Note: the PDK is modified. The flow below ran on IHP SG13G2 with a modified .lib file, in which the cells' delays, pin capacitances and power were randomly rescaled. The results are therefore not those of the original IHP SG13G2. The other PDK files (.lef, .gds, wire RC) are unchanged.

--- config.mk ---
export PLATFORM = ihp-sg13g2
export DESIGN_NAME = sync_fifo
export DESIGN_NICKNAME = d
export VERILOG_FILES = /design/src/rtl/sync_fifo.sv
export SDC_FILE = /design/constraint.sdc
export NUM_CORES = 1
export LEC_CHECK = 0
export BUFFER_PORTS_ARGS = -buffer_cell sg13g2_buf_2
export CORE_MARGIN = 20
export CORE_UTILIZATION = 36
export CTS_CLUSTER_SIZE = 7
export DETAILED_ROUTE_END_ITERATION = 8
export LIB_FILES = /design/modified/sg13g2_stdcell_typ_1p20V_25C.lib
export SLEW_MARGIN = 30
export SYNTH_ARGS = -nofsm -noshare
export SYNTH_HDL_FRONTEND = slang
export SYNTH_SLANG_ARGS = --single-unit
--- constraint.sdc ---
create_clock -name clk -period 1.4 [get_ports clk]
set_clock_uncertainty 0.2 [all_clocks]
set_input_delay 0.07 -clock clk [delete_from_list [all_inputs] [get_ports clk]]
set_output_delay 0.07 -clock clk [all_outputs]
set_load 0.03 [all_outputs]
--- src/rtl/sync_fifo.sv ---
// Single-clock byte FIFO with registered read data, full/empty flags and an
// occupancy counter that spans 0..DEPTH so full and empty stay distinguishable.
module sync_fifo #(
    parameter int DATA_WIDTH  = 8,
    parameter int ADDR_WIDTH  = 6,
    parameter int COUNT_WIDTH = ADDR_WIDTH + 1
) (
    input  logic                   clk,
    input  logic                   rst,
    input  logic                   write_en,
    input  logic                   read_en,
    input  logic [DATA_WIDTH-1:0]  data_in,
    output logic [DATA_WIDTH-1:0]  data_out,
    output logic                   FIFO_full,
    output logic                   FIFO_empty,
    output logic [COUNT_WIDTH-1:0] FIFO_counter
);

    localparam int unsigned DEPTH = 1 << ADDR_WIDTH;
    localparam logic [COUNT_WIDTH-1:0] FULL_COUNT = COUNT_WIDTH'(DEPTH);

    logic [DATA_WIDTH-1:0]  mem_q [DEPTH];
    logic [ADDR_WIDTH-1:0]  wr_ptr_q, wr_ptr_d;
    logic [ADDR_WIDTH-1:0]  rd_ptr_q, rd_ptr_d;
    logic [COUNT_WIDTH-1:0] count_q, count_d;
    logic [DATA_WIDTH-1:0]  data_out_q, data_out_d;
    logic                   wr_ok, rd_ok;

    // Flags decode the current (pre-edge) count, so acceptance uses it too.
    assign FIFO_full    = (count_q == FULL_COUNT);
    assign FIFO_empty   = (count_q == '0);
    assign FIFO_counter = count_q;
    assign data_out     = data_out_q;

    assign wr_ok = write_en & ~FIFO_full;
    assign rd_ok = read_en & ~FIFO_empty;

    always_comb begin
        wr_ptr_d   = wr_ptr_q;
        rd_ptr_d   = rd_ptr_q;
        count_d    = count_q;
        data_out_d = data_out_q;

        if (wr_ok) begin
            wr_ptr_d = wr_ptr_q + 1'b1;
        end
        if (rd_ok) begin
            rd_ptr_d   = rd_ptr_q + 1'b1;
            data_out_d = mem_q[rd_ptr_q];
        end

        if (wr_ok && !rd_ok) begin
            count_d = count_q + 1'b1;
        end else if (rd_ok && !wr_ok) begin
            count_d = count_q - 1'b1;
        end
    end

    always_ff @(posedge clk) begin
        if (rst) begin
            wr_ptr_q   <= '0;
            rd_ptr_q   <= '0;
            count_q    <= '0;
            data_out_q <= '0;
        end else begin
            wr_ptr_q   <= wr_ptr_d;
            rd_ptr_q   <= rd_ptr_d;
            count_q    <= count_d;
            data_out_q <= data_out_d;
        end
    end

    // Storage is never cleared; reset only blocks the write in its own cycle.
    always_ff @(posedge clk) begin
        if (!rst && wr_ok) begin
            mem_q[wr_ptr_q] <= data_in;
        end
    end

endmodule

--- ihp-sg13g2_excerpts/config.mk ---
# From ihp-sg13g2/config.mk (excerpt)
# A value set with ?= is a default, which the design's own settings replace.
export DONT_USE_CELLS += \
sg13g2_lgcp_1 \
sg13g2_sighold \
sg13g2_slgcp_1 \
sg13g2_dfrbp_2
export IO_PLACER_V ?= Metal2
export IO_PLACER_H ?= Metal3
export MIN_ROUTING_LAYER    ?= Metal2
export MAX_ROUTING_LAYER    ?= Metal5
--- ihp-sg13g2_excerpts/tech.lef ---
# From ihp-sg13g2/lef/sg13g2_tech.lef (excerpt)
LAYER Metal2
  TYPE ROUTING ;
  DIRECTION VERTICAL ;
  PITCH 0.48 ;
  WIDTH 0.20 ;
END Metal2
LAYER Metal3
  TYPE ROUTING ;
  DIRECTION HORIZONTAL ;
  PITCH 0.42 ;
  WIDTH 0.20 ;
END Metal3
LAYER Metal4
  TYPE ROUTING ;
  DIRECTION VERTICAL ;
  PITCH 0.48 ;
  WIDTH 0.20 ;
END Metal4
LAYER Metal5
  TYPE ROUTING ;
  DIRECTION HORIZONTAL ;
  PITCH 0.42 ;
  WIDTH 0.20 ;
END Metal5
# From ihp-sg13g2/lef/sg13g2_stdcell.lef (excerpt)
SITE CoreSite
  CLASS CORE ;
  SIZE 0.48 BY 3.78 ;
END CoreSite
--- ihp-sg13g2_excerpts/setRC.tcl ---
# From ihp-sg13g2/setRC.tcl (excerpt)
# Resistance in kohm and capacitance in pF, per um of wire. Final timing uses extracted values instead.
set_layer_rc -layer Metal2 -resistance 2.53519E-03 -capacitance 1.69121E-04
set_layer_rc -layer Metal3 -resistance 1.54329E-03 -capacitance 1.82832E-04
set_layer_rc -layer Metal4 -resistance 6.31424E-04 -capacitance 1.66454E-04
set_layer_rc -layer Metal5 -resistance 6.84051E-04 -capacitance 8.57431E-05
set_wire_rc -signal -resistance 2.07259E-03 -capacitance 1.73072E-04
set_wire_rc -clock -resistance 2.48603E-03 -capacitance 1.44812E-04
--- ihp-sg13g2_excerpts/modified/cells.lib ---
/* modified .lib (not the original values) */
/* Excerpt of the modified library that the flow read. Cells: for some kinds of gate, the type with
   the most instances after synthesis of run 1. It also covers part of the worst setup path after
   layout of run 1. Delay tables are given for some arcs of that path, cut to the rows and columns
   near its slews and loads. Where several tables fit an arc's edges, the slowest sets its delay;
   tables that set no delay on this path are left out. Further tables are examples, with their first
   few index points only. Everything else is left out. */
/* /design/modified/sg13g2_stdcell_typ_1p20V_25C.lib (modified) */
library (sg13g2_stdcell_typ_1p20V_25C) {
  delay_model : table_lookup;
  capacitive_load_unit (1,pf);
  leakage_power_unit : "1pW";
  time_unit : "1ns";
  voltage_unit : "1V";
  nom_voltage : 1.2;
  power_lut_template (POWER_7x7ds1) {
    variable_1 : input_transition_time;
    variable_2 : total_output_net_capacitance;
  }
  lu_table_template (TIMING_DELAY_7x7ds1) {
    variable_1 : input_net_transition;
    variable_2 : total_output_net_capacitance;
  }
  power_lut_template (passive_POWER_7x1ds1) {
    variable_1 : input_transition_time;
  }
  cell (sg13g2_a21oi_1) {
    area : 9.072;
    cell_leakage_power : 58.3833;
    pin (Y) {
      direction : "output";
      function : "!((A1*A2)+B1)";
      max_capacitance : 0.3;
      timing () {
        related_pin : "A1";
        timing_sense : negative_unate;
        timing_type : combinational;
        cell_rise (TIMING_DELAY_7x7ds1) {
          index_1 ("0.0186, 0.0966");
          index_2 ("0.001, 0.0234");
          values ( \
            "0.032368, 0.123305", \
            "0.050127, 0.145702" \
          );
        }
      }
    }
    pin (A1) {
      direction : "input";
      capacitance : 0.00210974;
    }
    pin (A2) {
      direction : "input";
      capacitance : 0.00213464;
    }
    pin (B1) {
      direction : "input";
      capacitance : 0.0020148;
    }
  }
  cell (sg13g2_and4_1) {
    area : 14.5152;
    cell_leakage_power : 83.5499;
    pin (X) {
      direction : "output";
      function : "(A*B*C*D)";
      max_capacitance : 0.3;
      timing () {
        related_pin : "A";
        timing_sense : positive_unate;
        timing_type : combinational;
        cell_rise (TIMING_DELAY_7x7ds1) {
          index_1 ("0.0186, 0.0966, 0.174");
          index_2 ("0.001, 0.0234");
          values ( \
            "0.0841994, 0.145521", \
            "0.106456, 0.168286", \
            "0.124634, 0.187142" \
          );
        }
      }
    }
    pin (A) {
      direction : "input";
      capacitance : 0.00213279;
    }
    pin (B) {
      direction : "input";
      capacitance : 0.00224621;
    }
    pin (C) {
      direction : "input";
      capacitance : 0.00224207;
    }
    pin (D) {
      direction : "input";
      capacitance : 0.00224924;
    }
  }
  cell (sg13g2_buf_1) {
    area : 7.2576;
    cell_leakage_power : 67.2934;
    pin (X) {
      direction : "output";
      function : "A";
      max_capacitance : 0.3;
    }
    pin (A) {
      direction : "input";
      capacitance : 0.00221812;
    }
  }
  cell (sg13g2_buf_2) {
    area : 9.072;
    pin (X) {
      direction : "output";
      function : "A";
      max_capacitance : 0.6;
      timing () {
        related_pin : "A";
        timing_sense : positive_unate;
        timing_type : combinational;
        cell_rise (TIMING_DELAY_7x7ds1) {
          index_1 ("0.0186, 0.0966");
          index_2 ("0.001, 0.0468");
          values ( \
            "0.0347623, 0.0782452", \
            "0.0579752, 0.102128" \
          );
        }
      }
    }
    pin (A) {
      direction : "input";
      capacitance : 0.00256687;
    }
  }
  cell (sg13g2_dfrbpq_1) {
    area : 48.9888;
    cell_leakage_power : 255.258;
    pin (Q) {
      direction : "output";
      function : "IQ";
      max_capacitance : 0.3;
      timing () {
        related_pin : "CLK";
        timing_sense : non_unate;
        timing_type : rising_edge;
        cell_rise (TIMING_DELAY_7x7ds1) {
          index_1 ("0.0186, 0.0966, 0.174");
          index_2 ("0.001, 0.0234");
          values ( \
            "0.0890978, 0.126287", \
            "0.110513, 0.14803", \
            "0.125145, 0.162593" \
          );
        }
      }
    }
    pin (CLK) {
      direction : "input";
      capacitance : 0.0026312;
      internal_power () {
        rise_power (passive_POWER_7x1ds1) {
          index_1 ("0.0186, 0.0966");
          values ( \
            "0.00640714, 0.00618309" \
          );
        }
      }
    }
    pin (D) {
      direction : "input";
      capacitance : 0.00134864;
    }
    pin (RESET_B) {
      direction : "input";
      capacitance : 0.00483233;
    }
    ff (IQ,IQN) {
      clear : "RESET_B'";
      clocked_on : "CLK";
      next_state : "D";
    }
  }
  cell (sg13g2_inv_1) {
    area : 5.4432;
    cell_leakage_power : 34.0217;
    pin (Y) {
      direction : "output";
      function : "!(A)";
      max_capacitance : 0.3;
      timing () {
        related_pin : "A";
        timing_sense : negative_unate;
        timing_type : combinational;
        cell_rise (TIMING_DELAY_7x7ds1) {
          index_1 ("0.0186, 0.0966, 0.174");
          index_2 ("0.001, 0.0234");
          values ( \
            "0.0178913, 0.0738603", \
            "0.0346551, 0.11082", \
            "0.0430296, 0.140096" \
          );
        }
      }
    }
    pin (A) {
      direction : "input";
      capacitance : 0.00203589;
    }
  }
  cell (sg13g2_mux2_1) {
    area : 18.144;
    cell_leakage_power : 118.243;
    pin (X) {
      direction : "output";
      function : "(!S*A0)+(S*A1)";
      max_capacitance : 0.3;
      timing () {
        related_pin : "S";
        timing_sense : negative_unate;
        timing_type : combinational;
        when : "(A0 * !A1)";
        cell_rise (TIMING_DELAY_7x7ds1) {
          index_1 ("0.0186, 0.0966, 0.174");
          index_2 ("0.001, 0.0234");
          values ( \
            "0.0612479, 0.0979461", \
            "0.0788974, 0.115651", \
            "0.0898737, 0.126613" \
          );
        }
      }
      internal_power () {
        related_pin : "S";
        rise_power (POWER_7x7ds1) {
          index_1 ("0.0186, 0.0966");
          index_2 ("0.001, 0.0234, 0.039");
          values ( \
            "0.00744295, 0.00775504, 0.00777759", \
            "0.00736805, 0.00766432, 0.00771221" \
          );
        }
      }
    }
    pin (A0) {
      direction : "input";
      capacitance : 0.00228005;
    }
    pin (A1) {
      direction : "input";
      capacitance : 0.00236538;
    }
    pin (S) {
      direction : "input";
      capacitance : 0.00414125;
    }
  }
  cell (sg13g2_nand2_1) {
    area : 7.2576;
    cell_leakage_power : 35.7481;
    pin (Y) {
      direction : "output";
      function : "!(A*B)";
      max_capacitance : 0.3;
    }
    pin (A) {
      direction : "input";
      capacitance : 0.00285707;
    }
    pin (B) {
      direction : "input";
      capacitance : 0.00294834;
    }
  }
  cell (sg13g2_nand2b_1) {
    area : 9.072;
    pin (Y) {
      direction : "output";
      function : "!(!A_N*B)";
      max_capacitance : 0.3;
      timing () {
        related_pin : "B";
        timing_sense : negative_unate;
        timing_type : combinational;
        cell_fall (TIMING_DELAY_7x7ds1) {
          index_1 ("0.0186, 0.0966, 0.174");
          index_2 ("0.001, 0.0234, 0.039");
          values ( \
            "0.0219561, 0.0768535, 0.113948", \
            "0.0354781, 0.0974203, 0.135051", \
            "0.043747, 0.115322, 0.154828" \
          );
        }
      }
    }
    pin (A_N) {
      direction : "input";
      capacitance : 0.00221976;
    }
    pin (B) {
      direction : "input";
      capacitance : 0.00299512;
    }
  }
  cell (sg13g2_nor2_1) {
    area : 7.2576;
    cell_leakage_power : 55.5587;
    pin (Y) {
      direction : "output";
      function : "!(A+B)";
      max_capacitance : 0.3;
      timing () {
        related_pin : "A";
        timing_sense : negative_unate;
        timing_type : combinational;
        cell_rise (TIMING_DELAY_7x7ds1) {
          index_1 ("0.0186, 0.0966");
          index_2 ("0.001, 0.0234, 0.039");
          values ( \
            "0.0226519, 0.0933752, 0.141856", \
            "0.0354297, 0.110182, 0.158825" \
          );
        }
        cell_fall (TIMING_DELAY_7x7ds1) {
          index_1 ("0.0186, 0.0966");
          index_2 ("0.001, 0.0234, 0.039");
          values ( \
            "0.0135794, 0.0413961, 0.0600788", \
            "0.0277758, 0.0665534, 0.086629" \
          );
        }
      }
      internal_power () {
        related_pin : "B";
        rise_power (POWER_7x7ds1) {
          index_1 ("0.0186, 0.0966, 0.174");
          index_2 ("0.001, 0.0234, 0.039");
          values ( \
            "0.00231879, 0.0027525, 0.0027551", \
            "0.0022322, 0.00248956, 0.00252643", \
            "0.00239216, 0.0024666, 0.00248637" \
          );
        }
      }
    }
    pin (A) {
      direction : "input";
      capacitance : 0.00228051;
    }
    pin (B) {
      direction : "input";
      capacitance : 0.00218929;
    }
  }
  cell (sg13g2_o21ai_1) {
    area : 9.072;
    cell_leakage_power : 89.9144;
    pin (Y) {
      direction : "output";
      function : "!((A1+A2)*B1)";
      max_capacitance : 0.3;
      timing () {
        related_pin : "A1";
        timing_sense : negative_unate;
        timing_type : combinational;
        cell_rise (TIMING_DELAY_7x7ds1) {
          index_1 ("0.0186, 0.0966, 0.174");
          index_2 ("0.001, 0.0234, 0.039");
          values ( \
            "0.0427786, 0.143121, 0.21183", \
            "0.0610229, 0.16386, 0.23275", \
            "0.0728858, 0.18161, 0.250751" \
          );
        }
      }
    }
    pin (A1) {
      direction : "input";
      capacitance : 0.00259609;
    }
    pin (A2) {
      direction : "input";
      capacitance : 0.00257226;
    }
    pin (B1) {
      direction : "input";
      capacitance : 0.00247142;
    }
  }
  cell (sg13g2_or2_1) {
    area : 9.072;
    cell_leakage_power : 83.8734;
    pin (X) {
      direction : "output";
      function : "(A+B)";
      max_capacitance : 0.3;
      timing () {
        related_pin : "A";
        timing_sense : positive_unate;
        timing_type : combinational;
        cell_rise (TIMING_DELAY_7x7ds1) {
          index_1 ("0.0186, 0.0966, 0.174");
          index_2 ("0.001, 0.0234, 0.039");
          values ( \
            "0.0343837, 0.074628, 0.101122", \
            "0.0570535, 0.0976171, 0.124144", \
            "0.0716732, 0.112767, 0.139268" \
          );
        }
      }
    }
    pin (A) {
      direction : "input";
      capacitance : 0.00180219;
    }
    pin (B) {
      direction : "input";
      capacitance : 0.0016769;
    }
  }
  cell (sg13g2_tiehi) {
    area : 7.2576;
    cell_leakage_power : 23.2264;
    pin (L_HI) {
      direction : "output";
      function : "1";
    }
  }
  cell (sg13g2_xnor2_1) {
    area : 14.5152;
    cell_leakage_power : 79.8545;
    pin (Y) {
      direction : "output";
      function : "!(A^B)";
      max_capacitance : 0.3;
      timing () {
        related_pin : "A";
        timing_sense : non_unate;
        timing_type : combinational;
        cell_rise (TIMING_DELAY_7x7ds1) {
          index_1 ("0.0186, 0.0966, 0.174");
          index_2 ("0.001, 0.0234, 0.039");
          values ( \
            "0.0467806, 0.160317, 0.237658", \
            "0.0704665, 0.187981, 0.265636", \
            "0.0851806, 0.211876, 0.290201" \
          );
        }
      }
    }
    pin (A) {
      direction : "input";
      capacitance : 0.00477852;
    }
    pin (B) {
      direction : "input";
      capacitance : 0.00432506;
    }
  }
}
(results with the modified .lib)
# Use of the excerpt's cells after synthesis of run 1
synth_cell_usage:
  columns: ["cell", "count", "total_area_um2"]
  rows:
  - ["mux2_1", 564, 10233.2]
  - ["dfrbpq_1", 539, 26405.0]
  - ["nor2_1", 87, 631.4]
  - ["buf_1", 84, 609.6]
  - ["buf_2", 78, 707.6]
  - ["o21ai_1", 41, 372.0]
  - ["nand2_1", 38, 275.8]
  - ["nand2b_1", 35, 317.5]
  - ["a21oi_1", 28, 254.0]
  - ["inv_1", 14, 76.2]
  - ["xnor2_1", 8, 116.1]
  - ["or2_1", 6, 54.4]
  - ["and4_1", 5, 72.6]
  - ["tiehi", 1, 7.3]
  - ["other types (25)", 313, 6877.4]
  - ["all cells", 1841, 47010.1]

# Worst setup path after layout of run 1, arc by arc
# Loads are pin plus wire capacitance. Wire resistance can move a delay away from a plain table lookup.
layout_launch:
  path_kind: "input port to flip-flop"
  port_arrival_ns: 0.0700
layout_arcs:
  columns: ["cell", "pins", "edge_in_out", "input_wire_delay_ns", "in_slew_ns", "fanout", "load_cap_pF", "arc_delay_ns"]
  rows:
  - ["dlygate4sd3_1", "A -> X", "rise -> rise", 0.0000, 0.0001, 1, 0.0038, 0.2139]
  - ["buf_2", "A -> X", "rise -> rise", 0.0000, 0.0230, 4, 0.0229, 0.0566]
  - ["buf_1", "A -> X", "rise -> rise", 0.0004, 0.0348, 6, 0.0252, 0.0787]
  - ["nand2b_1", "B -> Y", "rise -> fall", 0.0004, 0.0674, 4, 0.0139, 0.0644]
  - ["dlygate4sd3_1", "A -> X", "fall -> fall", 0.0001, 0.0545, 1, 0.0050, 0.2434]
  - ["nor2_1", "B -> Y", "fall -> rise", 0.0001, 0.0262, 3, 0.0103, 0.0502]
  - ["nor2_1", "A -> Y", "rise -> fall", 0.0000, 0.0552, 2, 0.0072, 0.0294]
  - ["nor2_1", "A -> Y", "fall -> rise", 0.0000, 0.0225, 1, 0.0027, 0.0287]
  - ["dlygate4sd3_1", "A -> X", "rise -> rise", 0.0000, 0.0301, 1, 0.0083, 0.2333]
  - ["nor3_1", "C -> Y", "rise -> fall", 0.0001, 0.0330, 1, 0.0051, 0.0205]
  - ["dlygate4sd3_1", "A -> X", "fall -> fall", 0.0000, 0.0353, 1, 0.0106, 0.2489]
  - ["mux2_1", "S -> X", "fall -> rise", 0.0002, 0.0367, 1, 0.0043, 0.0707]
layout_capture:
  t_arrival_ns: 1.4101
  required_time_ns: 1.3338
  slack_ns: -0.0763

(results with the modified .lib)
==> impl_metrics.csv, run 1 <==
group,metric,value,unit
timing,drv_fanout,1,
routing,routed_via_density,5.84,
floorplan,die_x,401,um
routing,drcViolationCount,0,
power,cellPowerDensity,523,nW/um^2
setup_path,path_max_fanout,6,
flow_run,maxCapViolCount,0,
routing,wl_per_cell,32.6,um
floorplan,core_area,128000,sq um
power,leakage,1970,nW
timing,final.setup.worst_slack,-0.0763,ns
routing,drt-total-wl,98.3,mm
setup_path,crit_top_cell,"dlygate4sd3_1",
clocking,cts-root-buf,"buf_16",
timing,post-route-min-period,1.48,ns
synth,yosys_warnings,1,
worst_hold_path,hold_path.class,"flop to flop",
clocking,cts_buffer_depth,3,
power,vdd_ir_drop_max,9.45,mV
routing,wl_metal3,45.2,mm
placed_design,portBuffers,28,
setup_path,critPathCaptureType,"flop",
routing,route.metal4.wl,1.91,mm
cells_and_area,nets,3025,
setup_path,arrival,1.41,ns
routing,drt_iter0_drc,906,
timing,setup_violations,12,
global_routing,grt_overflow,0,
setup_path,r2r-start,"FIFO_counter[0]$_SDFFE_PP0P_",
clocking,cts_buffers,94,
routing,vias,17600,
synth,ys_ff_latch,539,
timing,hold_viol_final,0,
global_routing,grt.total_usage,7.95,%
synth,syn-cell-area,47000,sq um
cells_and_area,antenna_cells,0,
cells_and_area,drive_gt1_share,6.10,%
global_routing,antenna_found_initial,0,
floorplan,die-area,161000,sq um
placed_design,globalplace.congestion,0.464,
setup_path,startpoint_type,"input pin",
setup_path,crit_start,"write_en",
synth,synth_cells,1841,
global_routing,grt_pass1_wl,148,mm
floorplan,tapCellCount,0,
routing,first_pass_iters,5,
global_routing,grt_pass1_vias,19200,
placed_design,dp_hpwl,64.5,mm
power,power,0.0332,W
timing,relSlewSlack,80.7,%
routing,ant_nets,0,
timing,max_slew.worst_pin.slew,0.484,ns
clocking,clock-sinks,539,
clocking,clk_pin_slew,0.01,ns
clocking,cts_tree,"built",
clocking,clock_latency,0.20,ns
timing,fmax,0.677,GHz
floorplan,rows,94,
routing,wl_metal2,51.1,mm
synth,ys_seq_area_share,56.2,%
synth,syn_area_per_cell,25.5,sq um
floorplan,io_pins,29,
timing,maxSlewViolCount,0,
setup_path,crit_type,"input pin to flop",
floorplan,die_h,401,um
timing,min_period_over_period,105,%
status,violations,"max-fanout violations, negative setup slack",
setup_path,cp.required,1.33,ns
setup_path,cpPeakStageDelay,0.25,ns
status,status,"complete, but fails checks",
setup_path,cp_cell_sequence,"dlygate4sd3_1 -> buf_2 -> buf_1 -> nand2b_1 -> dlygate4sd3_1 -> nor2_1 -> nor2_1 -> nor2_1 -> dlygate4sd3_1 -> nor3_1 -> dlygate4sd3_1 -> mux2_1",
setup_path,critPathSlowestCell,"dlygate4sd3_1",
cells_and_area,syn_to_final_growth,35.2,%
global_routing,grt_start_max_net_pins,17,
floorplan,start_util,36.7,%
timing,hold-worst-slack,0.00587,ns
synth,ys_types,39,
clocking,cts.htree.levels,4,
worst_hold_path,hold_start,"FIFO_counter[6]$_SDFFE_PP0P_",
## layout by cell type, fill, tap and decap left out, types with 14 or more instances in the layout
cell type      count
nand2_1           37
nand2b_1          35
a21oi_1           28
buf_1            149
nor2b_1           26
nand4_1           24
o21ai_1           41
mux2_1           564
nor2_1            87
mux4_1           110
a22oi_1           27
tiehi            539
dlygate4sd3_1    538
inv_1             14
buf_16            97
dfrbpq_1         539
buf_2             64
## logic make-up after synthesis
logic type	count (synthesis)	synth area share [%]
buffers and inverters	235	5.19
AOI/OAI and AO/OA	102	2.14
DFF	539	56.2
and+or+nand+nor	267	5.01
other	1	0.0154
xor gates and xnor gates	15	0.463
muxes	682	31.0
## state kept, by name (all words and copies together) (netlist names)
signal,count
wr_ptr_q,6
mem_q,512
FIFO_counter,7
data_out,8
rd_ptr_q,6
## power by group
| part | total, W | internal (W) | switching (W) |
|---|---|---|---|
| logic | 0.00531 | 0.00300 | 0.00232 |
| registers | 0.0131 | 0.0127 | 0.000324 |
| clock network | 0.0149 | 0.0101 | 0.00479 |
## worst paths after layout
path / end / slack, ns / cells past startpoint
max reg2reg: FIFO_counter[2]$_SDFFE_PP0P_ / 0.05 / 9
min: FIFO_counter[6]$_SDFFE_PP0P_ / 0.006 / 2
min reg2reg: FIFO_counter[6]$_SDFFE_PP0P_ / 0.006 / 2
max: FIFO_counter[2]$_SDFFE_PP0P_ / -0.08 / 12
## metrics by stage
| stage | cells | cell area (sq um) | setup WS (ns) | setup TNS, ns | util (%) |
|---|---|---|---|---|---|
| 2_1_floorplan | 2379 | 50900 | 0.307 | 0 | - |
| 3_3_place_gp | 2376 | 50300 | 0.119 | 0 | 39.2 |
| 3_5_place_dp | 2376 | 50300 | 0.127 | 0 | 39.2 |
| 4_1_cts | 2968 | 62800 | 0.00642 | 0 | 49.0 |
| 5_1_grt | 3014 | 63500 | -0.0403 | -0.0997 | 49.5 |
| 6_report | 3014 | 63500 | -0.0763 | -0.369 | 49.5 |
## worst max-delay path, delay by kind of cell
kind / cells / cell delay, ns
buffers and inverters: 6 / 1.07
and+or+nand+nor: 5 / 0.19
muxes: 1 / 0.07
## final cells by class
type	instances	area [sq um]
clock buffers	97	4400
fillers	6711	64700
inverters	14	76.2
multi-input cells	1066	18200
flip-flops and latches	539	26400
tie cells	539	3910
repair buffers	759	10600
## metal layers
| layer | global-route usage (%) | vias up | share of wire [%] |
|---|---|---|---|
| Metal4 | 0.117 | 0 | 1.9 |
| Metal2 | 18.7 | 8334 | 52 |
| Metal1 | - | 9000 | - |
| Metal5 | 0 | - | 0 |
| Metal3 | 13.4 | 267 | 46 |
## cells in the mapped netlist (all sizes together)
library cell,n,area [sq um]
xor2,7,102
nand2b,36,332
nor4,9,109
inv,14,76.2
nand4,24,261
and3,1,12.7
nor3,8,72.6
nand3b,7,88.9
nand3,8,72.6
or2,6,54.4
a221oi,5,72.6
xnor2,8,116
a22oi,27,293
dfrbpq,539,26400
nor2,88,642
a21o,1,12.7
tiehi,1,7.26
and4,6,88.9
or4,1,14.5
mux4,110,4190
and2,6,56.2
a21oi,28,254
or3,2,25.4
nand2,39,287
o21ai,41,372
buf,221,2360
nor2b,26,236
mux2,572,10400
## repair_timing
action / CTS / global route
setup endpoints to repair: 0 / 6
endpoints found under the hold margin: 537 / 45
setup buffers: 0 / 3
hold buffers: 495 / 43
resized for setup: 0 / 3
Power figures use the tool's default switching activity.
==> run 2: changes to the inputs <==
Settings changed: SLEW_MARGIN 30 to 20, TNS_END_PERCENT set to 1.
(results with the modified .lib)
==> run 2 against run 1 <==
Compared with the run above: the run still ends with max-fanout violations, negative setup slack unresolved; total power hardly changed; combinational power about the same; highest routed layer is now Metal5; global-route usage did not move; sequential share of layout area hardly changed; sequential power about the same; register-to-register slack is essentially flat; flip-flop and latch count stayed put; cell area barely moved; critical endpoint unchanged.
==> impl_metrics.csv, run 2 (same netlist as run 1, synthesis figures left out) <==
group,metric,value,unit
status,status,"complete, but fails checks",
status,violations,"max-fanout violations, negative setup slack",
power,swShare,22.3,%
power,p_int,0.0258,W
cells_and_area,multi_input_area,18200,sq um
timing,relSlewSlack,81.0,%
cells_and_area,nFillCells,6710,
routing,vias,17600,
routing,routed_via_density,5.85,
timing,final.setup.worst_slack,-0.0781,ns
placed_design,portBuffers,28,
cells_and_area,largest-register,"mem_q",
clocking,clock-sinks,539,
floorplan,tapCellCount,0,
global_routing,grt_pass1_vias,19200,
cells_and_area,layout_common_cells,"564 x mux2_1, 539 x tiehi, 538 x dlygate4sd3_1",
cells_and_area,nets,3022,
setup_path,critPathSlowestCell,"dlygate4sd3_1",
timing,drv_fanout,1,
setup_path,cpPeakStageDelay,0.25,ns
power,leakage,1970,nW
cells_and_area,antenna_cells,0,
power,cellPowerDensity,523,nW/um^2
worst_hold_path,hold_path.class,"flop to flop",
floorplan,die-area,161000,sq um
timing,min_period_over_period,106,%
setup_path,startpoint_type,"input pin",
global_routing,grt.total_usage,7.95,%
placed_design,dp_hpwl,64.5,mm
timing,max_slew.worst_pin.slew,0.476,ns
floorplan,die_x,401,um
power,vdd_ir_drop_max,10.1,mV
routing,drcViolationCount,0,
setup_path,path_max_fanout,6,
worst_hold_path,min_to,"FIFO_counter[6]$_SDFFE_PP0P_",
clocking,postCtsSetupRepairBufs,0,
floorplan,rows,94,
setup_path,r2r-start,"FIFO_counter[0]$_SDFFE_PP0P_",
clocking,cts_buffer_depth,3,
worst_hold_path,hold_start,"FIFO_counter[6]$_SDFFE_PP0P_",
timing,maxSlewViolCount,0,
routing,first_pass_iters,5,
clocking,cts-root-buf,"buf_16",
timing,hold_viol_final,0,
cells_and_area,syn_to_final_growth,35.1,%
flow_run,maxCapViolCount,0,
timing,post-route-min-period,1.48,ns
setup_path,r2r_end,"FIFO_counter[2]$_SDFFE_PP0P_",
setup_path,critPathCaptureType,"flop",
floorplan,start_util,36.7,%
routing,ant_nets,0,
setup_path,crit_top_cell,"dlygate4sd3_1",
routing,wl_per_cell,32.6,um
setup_path,cp_cell_sequence,"dlygate4sd3_1 -> buf_2 -> buf_1 -> nand2b_1 -> dlygate4sd3_1 -> nor2_1 -> nor2_1 -> nor2_1 -> dlygate4sd3_1 -> nor3_1 -> dlygate4sd3_1 -> mux2_1",
global_routing,grt_overflow,0,
routing,drt_iter0_drc,864,
timing,setup_violations,11,
floorplan,core_area,128000,sq um
routing,drt-total-wl,98.2,mm
floorplan,die_h,401,um
floorplan,io_pins,29,
placed_design,globalplace.congestion,0.464,
global_routing,grt_start_max_net_pins,17,
placed_design,pre_cts_ws,0.127,ns
clocking,clock_latency,0.20,ns
power,seq_power_share,39.3,%
cells_and_area,seqCellArea,26400,sq um
power,p_clk_share,44.8,%
clocking,cts.htree.levels,4,
global_routing,antenna_found_initial,0,
setup_path,crit_type,"input pin to flop",
worst_hold_path,hold_path_depth,2,
cells_and_area,layout_commonest_cell,"mux2_1",
cells_and_area,design_area,63500,sq um
placed_design,place_area,50300,sq um
setup_path,arrival,1.41,ns
global_routing,grt_pass1_wl,148,mm
setup_path,rrSetupSlack,0.04,ns
timing,fmax,0.677,GHz
setup_path,rr_worst_depth,9,
clocking,clk_pin_slew,0.01,ns
clocking,cts_tree,"built",
power,pwr-share-comb,16.0,%
cells_and_area,largest_register_ffs,512,
setup_path,cp.required,1.33,ns
power,power_switching,0.00742,W
clocking,cts_buffers,94,
cells_and_area,drive_gt1_share,6.18,%
[run 2: cell count changes in the layout (fill, tap and decap cells not counted), sizes merged]
cell,change
buf,-3
[run 2: final cells by class]
cell class	count	area share (%)
multi-input combinational	1066	28.6
timing repair buffer	756	16.6
inverter	14	0.120
clock buffer	97	6.93
sequential	539	41.6
tie	539	6.16
[run 2: per-layer routing]
layer	global-route usage, %	wire, um	up-vias
Metal5	0	1	-
Metal4	0.117	1830	2
Metal3	13.4	45200	267
Metal2	18.7	51200	8327
Metal1	-	-	9005
[run 2: worst max-delay path, delay by kind of cell]
kind	cells	cell delay [ns]
mux	1	0.07
buf+inv	6	1.08
simple gates	5	0.19
[run 2: what timing repair did]
item	CTS	global route
resized for setup	0	6
setup endpoints to repair	0	6
hold buffers	495	43
hold endpoints to repair	537	45
[run 2: through the flow]
step / hold WS [ns] / total power [W] / util [%] / instances / TNS, ns
detailed placement: -0.0407 / 0.0176 / 39.2 / 2376 / 0
global route: -0.00591 / 0.0343 / 49.5 / 3011 / -0.102
finish: 0.00611 / 0.0332 / 49.5 / 3011 / -0.304
floorplan: -0.0414 / 0.0165 / - / 2379 / 0
CTS: -0.0305 / 0.0331 / 49.0 / 2968 / 0
global placement: -0.0410 / 0.0176 / 39.2 / 2376 / 0
[run 2: worst max-delay path by stage]
stage,start,endpoint,slack (ns),depth (start not counted)
4_1_cts,FIFO_counter[0]$_SDFFE_PP0P_,mem_q[36][3]$_DFFE_PP_,0.006,8
5_1_grt,write_en,FIFO_counter[2]$_SDFFE_PP0P_,-0.04,12
3_5_place_dp,rd_ptr_q[2]$_SDFFE_PP0P_,data_out[7]$_SDFFE_PP0P_,0.13,8
6_report,write_en,FIFO_counter[2]$_SDFFE_PP0P_,-0.08,12
2_1_floorplan,FIFO_counter[1]$_SDFFE_PP0P_,mem_q[60][0]$_DFFE_PP_,0.31,11
3_3_place_gp,rd_ptr_q[2]$_SDFFE_PP0P_,data_out[7]$_SDFFE_PP0P_,0.12,8
[run 2: power by group through the flow]
stage	Combinational, W	Clock (W)	Sequential [W]
2_1_floorplan	0.00344	0	0.0131
3_3_place_gp	0.00446	0	0.0131
3_5_place_dp	0.00450	0	0.0131
4_1_cts	0.00520	0.0149	0.0130
5_1_grt	0.00566	0.0155	0.0131
6_report	0.00530	0.0149	0.0131
